==> src/rtl/timer_cfg_pkg.sv <==
// Shared types for the timer configuration scheduler.
//   state_e   : sequencer FSM states
//   step_e    : which of the four register writes of a job is in flight
//   NUM_STEPS : number of APB writes per job
package timer_cfg_pkg;

    typedef enum logic [1:0] {
        ST_IDLE   = 2'd0,
        ST_SETUP  = 2'd1,
        ST_ACCESS = 2'd2,
        ST_DONE   = 2'd3
    } state_e;

    typedef enum logic [1:0] {
        STEP_STOP = 2'd0,
        STEP_PSCR = 2'd1,
        STEP_CMP  = 2'd2,
        STEP_CTRL = 2'd3
    } step_e;

    localparam int NUM_STEPS = 4;

endpackage

==> src/rtl/apb4_if.sv <==
// APB4 bus bundle between the scheduler (master) and the timer register port (slave).
//   paddr/pprot/psel/penable/pwrite/pwdata/pstrb : master -> slave
//   pready/prdata/pslverr                        : slave -> master
interface apb4_if #(
    parameter int AW = 32,
    parameter int DW = 32
);
    logic [AW-1:0]   paddr;
    logic [2:0]      pprot;
    logic            psel;
    logic            penable;
    logic            pwrite;
    logic [DW-1:0]   pwdata;
    logic [DW/8-1:0] pstrb;
    logic            pready;
    logic [DW-1:0]   prdata;
    logic            pslverr;

    modport master (
        output paddr, pprot, psel, penable, pwrite, pwdata, pstrb,
        input  pready, prdata, pslverr
    );

    modport slave (
        input  paddr, pprot, psel, penable, pwrite, pwdata, pstrb,
        output pready, prdata, pslverr
    );
endinterface

==> src/rtl/timer_cfg_rr_arb.sv <==
// Combinational round-robin arbiter.
//   req        : request vector
//   en         : grants are only produced while en is high
//   last_grant : index of the previous winner; search starts one above it
//   gnt        : one-hot grant
//   gnt_idx    : index of the granted requester
module timer_cfg_rr_arb #(
    parameter int N_REQ = 4
) (
    input  logic [N_REQ-1:0]         req,
    input  logic                     en,
    input  logic [$clog2(N_REQ)-1:0] last_grant,
    output logic [N_REQ-1:0]         gnt,
    output logic [$clog2(N_REQ)-1:0] gnt_idx
);
    localparam int IW = $clog2(N_REQ);

    logic          found;
    logic [IW-1:0] cand;

    // The previous winner is visited last (i = N_REQ), so it only wins
    // again when nobody else is asking.
    always_comb begin
        gnt     = '0;
        gnt_idx = '0;
        found   = 1'b0;
        cand    = '0;
        for (int i = 1; i <= N_REQ; i++) begin
            cand = IW'((int'(last_grant) + i) % N_REQ);
            if (en && !found && req[cand]) begin
                found     = 1'b1;
                gnt[cand] = 1'b1;
                gnt_idx   = cand;
            end
        end
    end
endmodule

==> src/rtl/timer_cfg_sched.sv <==
// Shares one timer APB4 register port among N_REQ requesters. Each accepted
// job is replayed as four writes: CTRL<-0, PSCR<-psc, CMP<-cmp, CTRL<-ctrl.
//   clk_i, rst_n_i           : clock, async active-low reset
//   req_valid_i/req_ready_o  : per-requester job handshake (ready is one-hot)
//   req_psc_i/cmp_i/ctrl_i   : per-requester job fields, sampled at ready
//   done_o/done_id_o/err_o   : one-cycle completion pulse with owner and abort flag
//   apb4                     : APB4 master port toward the timer
//
// state     | meaning
// ----------+-----------------------------------------------------------
// ST_IDLE   | no job; arbitrate and capture a job on req_ready_o
// ST_SETUP  | APB setup phase of the current step
// ST_ACCESS | APB access phase; waits for pready
// ST_DONE   | done_o pulse for the finished or aborted job
module timer_cfg_sched
    import timer_cfg_pkg::*;
#(
    parameter int            N_REQ     = 4,
    parameter int            AW        = 32,
    parameter int            DW        = 32,
    parameter logic [AW-1:0] BASE_ADDR = '0,
    parameter logic [AW-1:0] CTRL_OFS  = 'h00,
    parameter logic [AW-1:0] PSCR_OFS  = 'h04,
    parameter logic [AW-1:0] CMP_OFS   = 'h0C
) (
    input  logic                         clk_i,
    input  logic                         rst_n_i,
    input  logic [N_REQ-1:0]             req_valid_i,
    output logic [N_REQ-1:0]             req_ready_o,
    input  logic [N_REQ-1:0][DW-1:0]     req_psc_i,
    input  logic [N_REQ-1:0][DW-1:0]     req_cmp_i,
    input  logic [N_REQ-1:0][DW-1:0]     req_ctrl_i,
    output logic                         done_o,
    output logic [$clog2(N_REQ)-1:0]     done_id_o,
    output logic                         done_err_o,
    apb4_if.master                       apb4
);
    localparam int IW = $clog2(N_REQ);

    state_e        state;
    step_e         step;
    step_e         step_nxt;
    logic [DW-1:0] job_psc;
    logic [DW-1:0] job_cmp;
    logic [DW-1:0] job_ctrl;
    logic [IW-1:0] job_id;
    logic [IW-1:0] last_grant;

    logic [N_REQ-1:0] gnt;
    logic [IW-1:0]    gnt_idx;

    logic [AW-1:0] paddr_q;
    logic [DW-1:0] pwdata_q;
    logic          psel_q;
    logic          penable_q;
    logic          pwrite_q;
    logic          last_step;
    logic          unused_prdata;

    function automatic logic [AW-1:0] step_addr(input step_e s);
        case (s)
            STEP_PSCR: return BASE_ADDR + PSCR_OFS;
            STEP_CMP:  return BASE_ADDR + CMP_OFS;
            default:   return BASE_ADDR + CTRL_OFS;
        endcase
    endfunction

    function automatic logic [DW-1:0] step_data(input step_e s, input logic [DW-1:0] psc,
                                                input logic [DW-1:0] cmp, input logic [DW-1:0] ctrl);
        case (s)
            STEP_STOP: return '0;
            STEP_PSCR: return psc;
            STEP_CMP:  return cmp;
            default:   return ctrl;
        endcase
    endfunction

    timer_cfg_rr_arb #(.N_REQ(N_REQ)) u_arb (
        .req        (req_valid_i),
        .en         (state == ST_IDLE),
        .last_grant (last_grant),
        .gnt        (gnt),
        .gnt_idx    (gnt_idx)
    );

    assign req_ready_o = gnt;
    assign step_nxt    = step_e'(step + 2'd1);
    assign last_step   = (int'(step) == NUM_STEPS - 1);

    always_ff @(posedge clk_i or negedge rst_n_i) begin
        if (!rst_n_i) begin
            state      <= ST_IDLE;
            step       <= STEP_STOP;
            last_grant <= IW'(N_REQ - 1);
            job_psc    <= '0;
            job_cmp    <= '0;
            job_ctrl   <= '0;
            job_id     <= '0;
            paddr_q    <= '0;
            pwdata_q   <= '0;
            psel_q     <= 1'b0;
            penable_q  <= 1'b0;
            pwrite_q   <= 1'b0;
            done_o     <= 1'b0;
            done_err_o <= 1'b0;
            done_id_o  <= '0;
        end else begin
            done_o     <= 1'b0;
            done_err_o <= 1'b0;
            case (state)
                ST_IDLE: begin
                    if (|gnt) begin
                        job_psc    <= req_psc_i[gnt_idx];
                        job_cmp    <= req_cmp_i[gnt_idx];
                        job_ctrl   <= req_ctrl_i[gnt_idx];
                        job_id     <= gnt_idx;
                        last_grant <= gnt_idx;
                        step       <= STEP_STOP;
                        paddr_q    <= step_addr(STEP_STOP);
                        pwdata_q   <= '0;
                        psel_q     <= 1'b1;
                        penable_q  <= 1'b0;
                        pwrite_q   <= 1'b1;
                        state      <= ST_SETUP;
                    end
                end
                ST_SETUP: begin
                    penable_q <= 1'b1;
                    state     <= ST_ACCESS;
                end
                ST_ACCESS: begin
                    if (apb4.pready) begin
                        if (apb4.pslverr || last_step) begin
                            // An error abandons the remaining writes of the job.
                            psel_q     <= 1'b0;
                            penable_q  <= 1'b0;
                            pwrite_q   <= 1'b0;
                            done_o     <= 1'b1;
                            done_err_o <= apb4.pslverr;
                            done_id_o  <= job_id;
                            state      <= ST_DONE;
                        end else begin
                            step      <= step_nxt;
                            paddr_q   <= step_addr(step_nxt);
                            pwdata_q  <= step_data(step_nxt, job_psc, job_cmp, job_ctrl);
                            penable_q <= 1'b0;
                            state     <= ST_SETUP;
                        end
                    end
                end
                ST_DONE: state <= ST_IDLE;
                default: state <= ST_IDLE;
            endcase
        end
    end

    assign apb4.paddr   = paddr_q;
    assign apb4.pwdata  = pwdata_q;
    assign apb4.psel    = psel_q;
    assign apb4.penable = penable_q;
    assign apb4.pwrite  = pwrite_q;
    assign apb4.pstrb   = '1;
    assign apb4.pprot   = '0;

    assign unused_prdata = ^apb4.prdata;
endmodule

==> src/flat_wrapper.sv <==
// flat-port wrapper written by rule: the top's interface ports become plain ports
module timer_cfg_sched_flat import timer_cfg_pkg::*;
#(
    parameter int            N_REQ     = 4,
    parameter int            AW        = 32,
    parameter int            DW        = 32,
    parameter logic [AW-1:0] BASE_ADDR = '0,
    parameter logic [AW-1:0] CTRL_OFS  = 'h00,
    parameter logic [AW-1:0] PSCR_OFS  = 'h04,
    parameter logic [AW-1:0] CMP_OFS   = 'h0C
)
  (clk_i, rst_n_i, req_valid_i, req_ready_o, req_psc_i, req_cmp_i, req_ctrl_i, done_o, done_id_o, done_err_o, apb4_paddr, apb4_pprot, apb4_psel, apb4_penable, apb4_pwrite, apb4_pwdata, apb4_pstrb, apb4_pready, apb4_prdata, apb4_pslverr);
  apb4_if #(.AW(AW), .DW(DW)) apb4_i ();
  input  logic clk_i;
  input  logic rst_n_i;
  input  logic [N_REQ-1:0] req_valid_i;
  output logic [N_REQ-1:0] req_ready_o;
  input  logic [N_REQ-1:0][DW-1:0] req_psc_i;
  input  logic [N_REQ-1:0][DW-1:0] req_cmp_i;
  input  logic [N_REQ-1:0][DW-1:0] req_ctrl_i;
  output logic done_o;
  output logic [$clog2(N_REQ)-1:0] done_id_o;
  output logic done_err_o;
  output wire logic [$bits(apb4_i.paddr)-1:0] apb4_paddr;
  output wire logic [$bits(apb4_i.pprot)-1:0] apb4_pprot;
  output wire logic [$bits(apb4_i.psel)-1:0] apb4_psel;
  output wire logic [$bits(apb4_i.penable)-1:0] apb4_penable;
  output wire logic [$bits(apb4_i.pwrite)-1:0] apb4_pwrite;
  output wire logic [$bits(apb4_i.pwdata)-1:0] apb4_pwdata;
  output wire logic [$bits(apb4_i.pstrb)-1:0] apb4_pstrb;
  input wire logic [$bits(apb4_i.pready)-1:0] apb4_pready;
  input wire logic [$bits(apb4_i.prdata)-1:0] apb4_prdata;
  input wire logic [$bits(apb4_i.pslverr)-1:0] apb4_pslverr;
  assign apb4_paddr = apb4_i.paddr;
  assign apb4_pprot = apb4_i.pprot;
  assign apb4_psel = apb4_i.psel;
  assign apb4_penable = apb4_i.penable;
  assign apb4_pwrite = apb4_i.pwrite;
  assign apb4_pwdata = apb4_i.pwdata;
  assign apb4_pstrb = apb4_i.pstrb;
  assign apb4_i.pready = apb4_pready;
  assign apb4_i.prdata = apb4_prdata;
  assign apb4_i.pslverr = apb4_pslverr;
  timer_cfg_sched #(.N_REQ(N_REQ), .AW(AW), .DW(DW), .BASE_ADDR(BASE_ADDR), .CTRL_OFS(CTRL_OFS), .PSCR_OFS(PSCR_OFS), .CMP_OFS(CMP_OFS)) u_core (.clk_i(clk_i), .rst_n_i(rst_n_i), .req_valid_i(req_valid_i), .req_ready_o(req_ready_o), .req_psc_i(req_psc_i), .req_cmp_i(req_cmp_i), .req_ctrl_i(req_ctrl_i), .done_o(done_o), .done_id_o(done_id_o), .done_err_o(done_err_o), .apb4(apb4_i));
endmodule
==> config.mk <==
export PLATFORM = asap7
export DESIGN_NAME = timer_cfg_sched_flat
export DESIGN_NICKNAME = d
export VERILOG_FILES = /design/src/rtl/timer_cfg_pkg.sv /design/src/rtl/apb4_if.sv /design/src/rtl/timer_cfg_rr_arb.sv /design/src/rtl/timer_cfg_sched.sv /design/src/flat_wrapper.sv
export SDC_FILE = /design/constraint.sdc
export NUM_CORES = 1
export LEC_CHECK = 0
export BUFFER_PORTS_ARGS = -buffer_cell BUFx2_ASAP7_75t_R
export CAP_MARGIN = 20
export CORE_MARGIN = 3
export CORE_UTILIZATION = 30
export CORNER = BC
export CTS_CLUSTER_DIAMETER = 40
export DETAILED_ROUTE_END_ITERATION = 8
export SLEW_MARGIN = 5
export SYNTH_ARGS = -nofsm -noshare
export SYNTH_HDL_FRONTEND = slang
export SYNTH_HIERARCHICAL = 1
export SYNTH_MINIMUM_KEEP_SIZE = 0
export SYNTH_SLANG_ARGS = --single-unit
export TNS_END_PERCENT = 10
==> constraint.sdc <==
# times in ps, capacitances in fF
create_clock -name clk_i -period 401 [get_ports clk_i]
set_input_delay 20.05 -clock clk_i [delete_from_list [all_inputs] [get_ports clk_i]]
set_output_delay 20.05 -clock clk_i [all_outputs]
set_load 2 [all_outputs]
==> results.toml <==
[global_route]
track_usage = 0.0842
grt_pass1_wl_mm = 8.85
grt_pass1_vias = 14800
grt_overflow = 0
grt_max_degree = 79

[yosys]
synthFlopType = "DFFASRHQNx1"
ys_ff_latch = 144
async_flop_share = 1.00
synth_cells = 1378
syn_area_um2 = 163
avgSynthCellArea_um2 = 0.118
ys_types = 36
yosysWarningCount = 34
yosysSeqAreaShare = 0.334

[detailed_routing]
drt_pass1_iterations = 4
vias_per_cell = 6.64
drt_iter0_markers = 413
drt-m2-wl_mm = 2.04
m4RoutedLength_um = 920
dr_wl_m3_mm = 2.51
routed_wl_mm = 6.19
drt-wirelength-per-cell_um = 2.63
num_vias = 15700
drc_errors = 0
postRouteAntennaNets = 0

[placement]
io_buffers = 436
routabilityCongestion = 0.580
dpl_cell_area_um2 = 201
dpl.hpwl_mm = 4.97

[worst_setup_path]
worstPathArrival_ps = 448
worstRegToRegCells = 13
cp-end-kind = "register"
startpoint_type = "register"
cp.required_ps = 447
cp_max_fo = 78
crit_type = "reg -> reg"

[cts]
clock_latency_ps = 65
cts_made_buffers = 17
cts_root_buffer = "BUFx8"
max-clock-path-buffers = 2
cts_sinks = 144
tritoncts = "built"
path_clk_slew_ps = 10
postCtsSetupBuffers = 0
cts-htree-levels = 4

[timing]
whs_ps = 1.68
worstMarginPinSlew_ps = 199
post-route-min-period_ps = 402
slew_violations = 0
slew_headroom = 0.379
fin_crit_sh = 1.00
finalHoldViolCount = 0
setup_viol = 2
fin_ws_ps = -1.04
fmax_mhz = 2490
clock-skew-final_ps = 10.4
rsz0062_at_grt = "no"

[floorplanning]
ios = 506
die_w_um = 29.3
core.rowCount = 85
dieArea_um2 = 860
start_util = 0.306
core_um2 = 534
die_h_um = 29.3

[power]
p_total_w = 0.00567
cellPowerDensity_nw_per_um2 = 24900
max-vdd-ir-drop_mv = 8.91
p_leak_nw = 126

[final_layout]
final_common_cell = "BUFx2"
nets = 2598
final_cell_mix = "BUFx2, INVx1, OA211x2, NAND2x1, TIEHIx1"
antenna_cells = 0
n_fill_cell = 2820
syn_to_final_growth_pct = 39.7
final_layout_size_suffix_gt1_frac = 0.489
final_area_um2 = 228

[worst_hold_path]
min-delay-path-class = "in -> reg"
hold_depth = 5

[run_status]
violations = "negative setup slack"
status = "finished, violations left"

[job]
cap_violations = 0
[synth_stat cells (all sizes together), types with 3 or more instances]
library cell,instances,area [µm²]
AND3,42,3.67
AND2,41,3.59
AOI21,35,4.08
OAI21,102,11.9
OA22,35,5.10
AO32,3,0.350
OR3,105,9.19
INV,250,11.0
NAND2,199,17.5
DFFASRHQN,144,54.6
NOR2,6,0.583
AO21,47,4.13
OA211,199,23.2
OA21,4,0.408
BUF,150,12.2
AND4,4,0.423
[path summary, 6_finish.rpt]
check / slack [ps] / to / from
min in group asynchronous: 12 / u_core/apb4.pwdata[15]$_DFFE_PN0P_ / rst_n_i
worst min-delay path: 2 / u_core/job_psc[4]$_DFFE_PN0P_ / req_psc_i[100]
max in group asynchronous: 290 / u_core/apb4.pwdata[3]$_DFFE_PN0P_ / rst_n_i
worst max register to register: -1 / u_core/job_cmp[10]$_DFFE_PN0P_ / u_core/last_grant[1]$_DFFE_PN1P_
worst min register to register: 38 / u_core/job_cmp[7]$_DFFE_PN0P_ / u_core/job_cmp[7]$_DFFE_PN0P_
worst max-delay path: -1 / u_core/job_cmp[10]$_DFFE_PN0P_ / u_core/last_grant[1]$_DFFE_PN1P_
[power by group]
group / switching, W / internal (W) / total, W
sequential: 0.000214 / 0.000974 / 0.00119
clock: 0.000252 / 0.000501 / 0.000754
combinational: 0.00182 / 0.00190 / 0.00373
total: 0.00229 / 0.00338 / 0.00567
[kinds of logic (layout without fill, tap and decap cells)]
group,count (synthesis),count (layout),synth area share
other cells,2,181,0.000536
flops,144,144,0.334
simple gates,405,405,0.220
buf+inv,400,1030,0.142
compound gates,427,427,0.303
[flip-flops by register name, indices dropped and copies added (netlist names), 32 cells and up]
name / cells
u_core/apb4.pwdata: 32
u_core/job_cmp: 32
u_core/job_ctrl: 32
u_core/job_psc: 32
[routing by layer]
metal / up-vias / global-route usage / share of wire
M1: 5996 / - / -
M2: 8285 / 0.160 / 0.33
M3: 1036 / 0.145 / 0.40
M4: 332 / 0.0578 / 0.15
M5: 2 / 0.0582 / 0.12
M6: 0 / 0 / 0
M7: - / 0 / 0
[cell type report]
| cell class | count | area (µm²) | share of cell area |
|---|---|---|---|
| clock buffers | 26 | 6.97 | 0.0306 |
| clock inverters | 6 | 0.481 | 0.00211 |
| inverters | 250 | 11.0 | 0.0481 |
| multi-input cells | 832 | 85.5 | 0.375 |
| flip-flops and latches | 144 | 54.6 | 0.239 |
| well taps | 170 | 4.96 | 0.0217 |
| tie cells | 181 | 7.92 | 0.0347 |
| repair buffers | 748 | 56.6 | 0.248 |
[per-stage QoR]
step	instances	setup TNS (ps)	setup WS [ps]	utilization
after global routing	2357	0	0.555	0.427
after CTS	2354	0	22.8	0.426
after floorplan	1557	0	73.2	-
final	2357	-1.19	-1.04	0.427
after detailed placement	2061	0	50.7	0.377
after global placement	2060	0	51.2	0.376
[timing repair]
item / 4_1_cts / 5_1_grt
hold buffers: 261 / 3
endpoints found under the hold margin: 128 / 2
endpoints found under the setup margin: 0 / 3
gates resized for setup: 0 / 1
[worst max-delay path, stage by stage (launching register included)]
cell,delay [ps]
DFFASRHQNx1,38
INVx1,33
BUFx3,27
OA21x2,21
OA211x2,23
AND4x2,29
OA22x2,20
OR4x2,19
NAND2x2,15
BUFx24,24
OR3x1,46
BUFx2,15
OAI21x1,5
BUFx2,14
No activity file was read; power rests on OpenSTA's default activity.
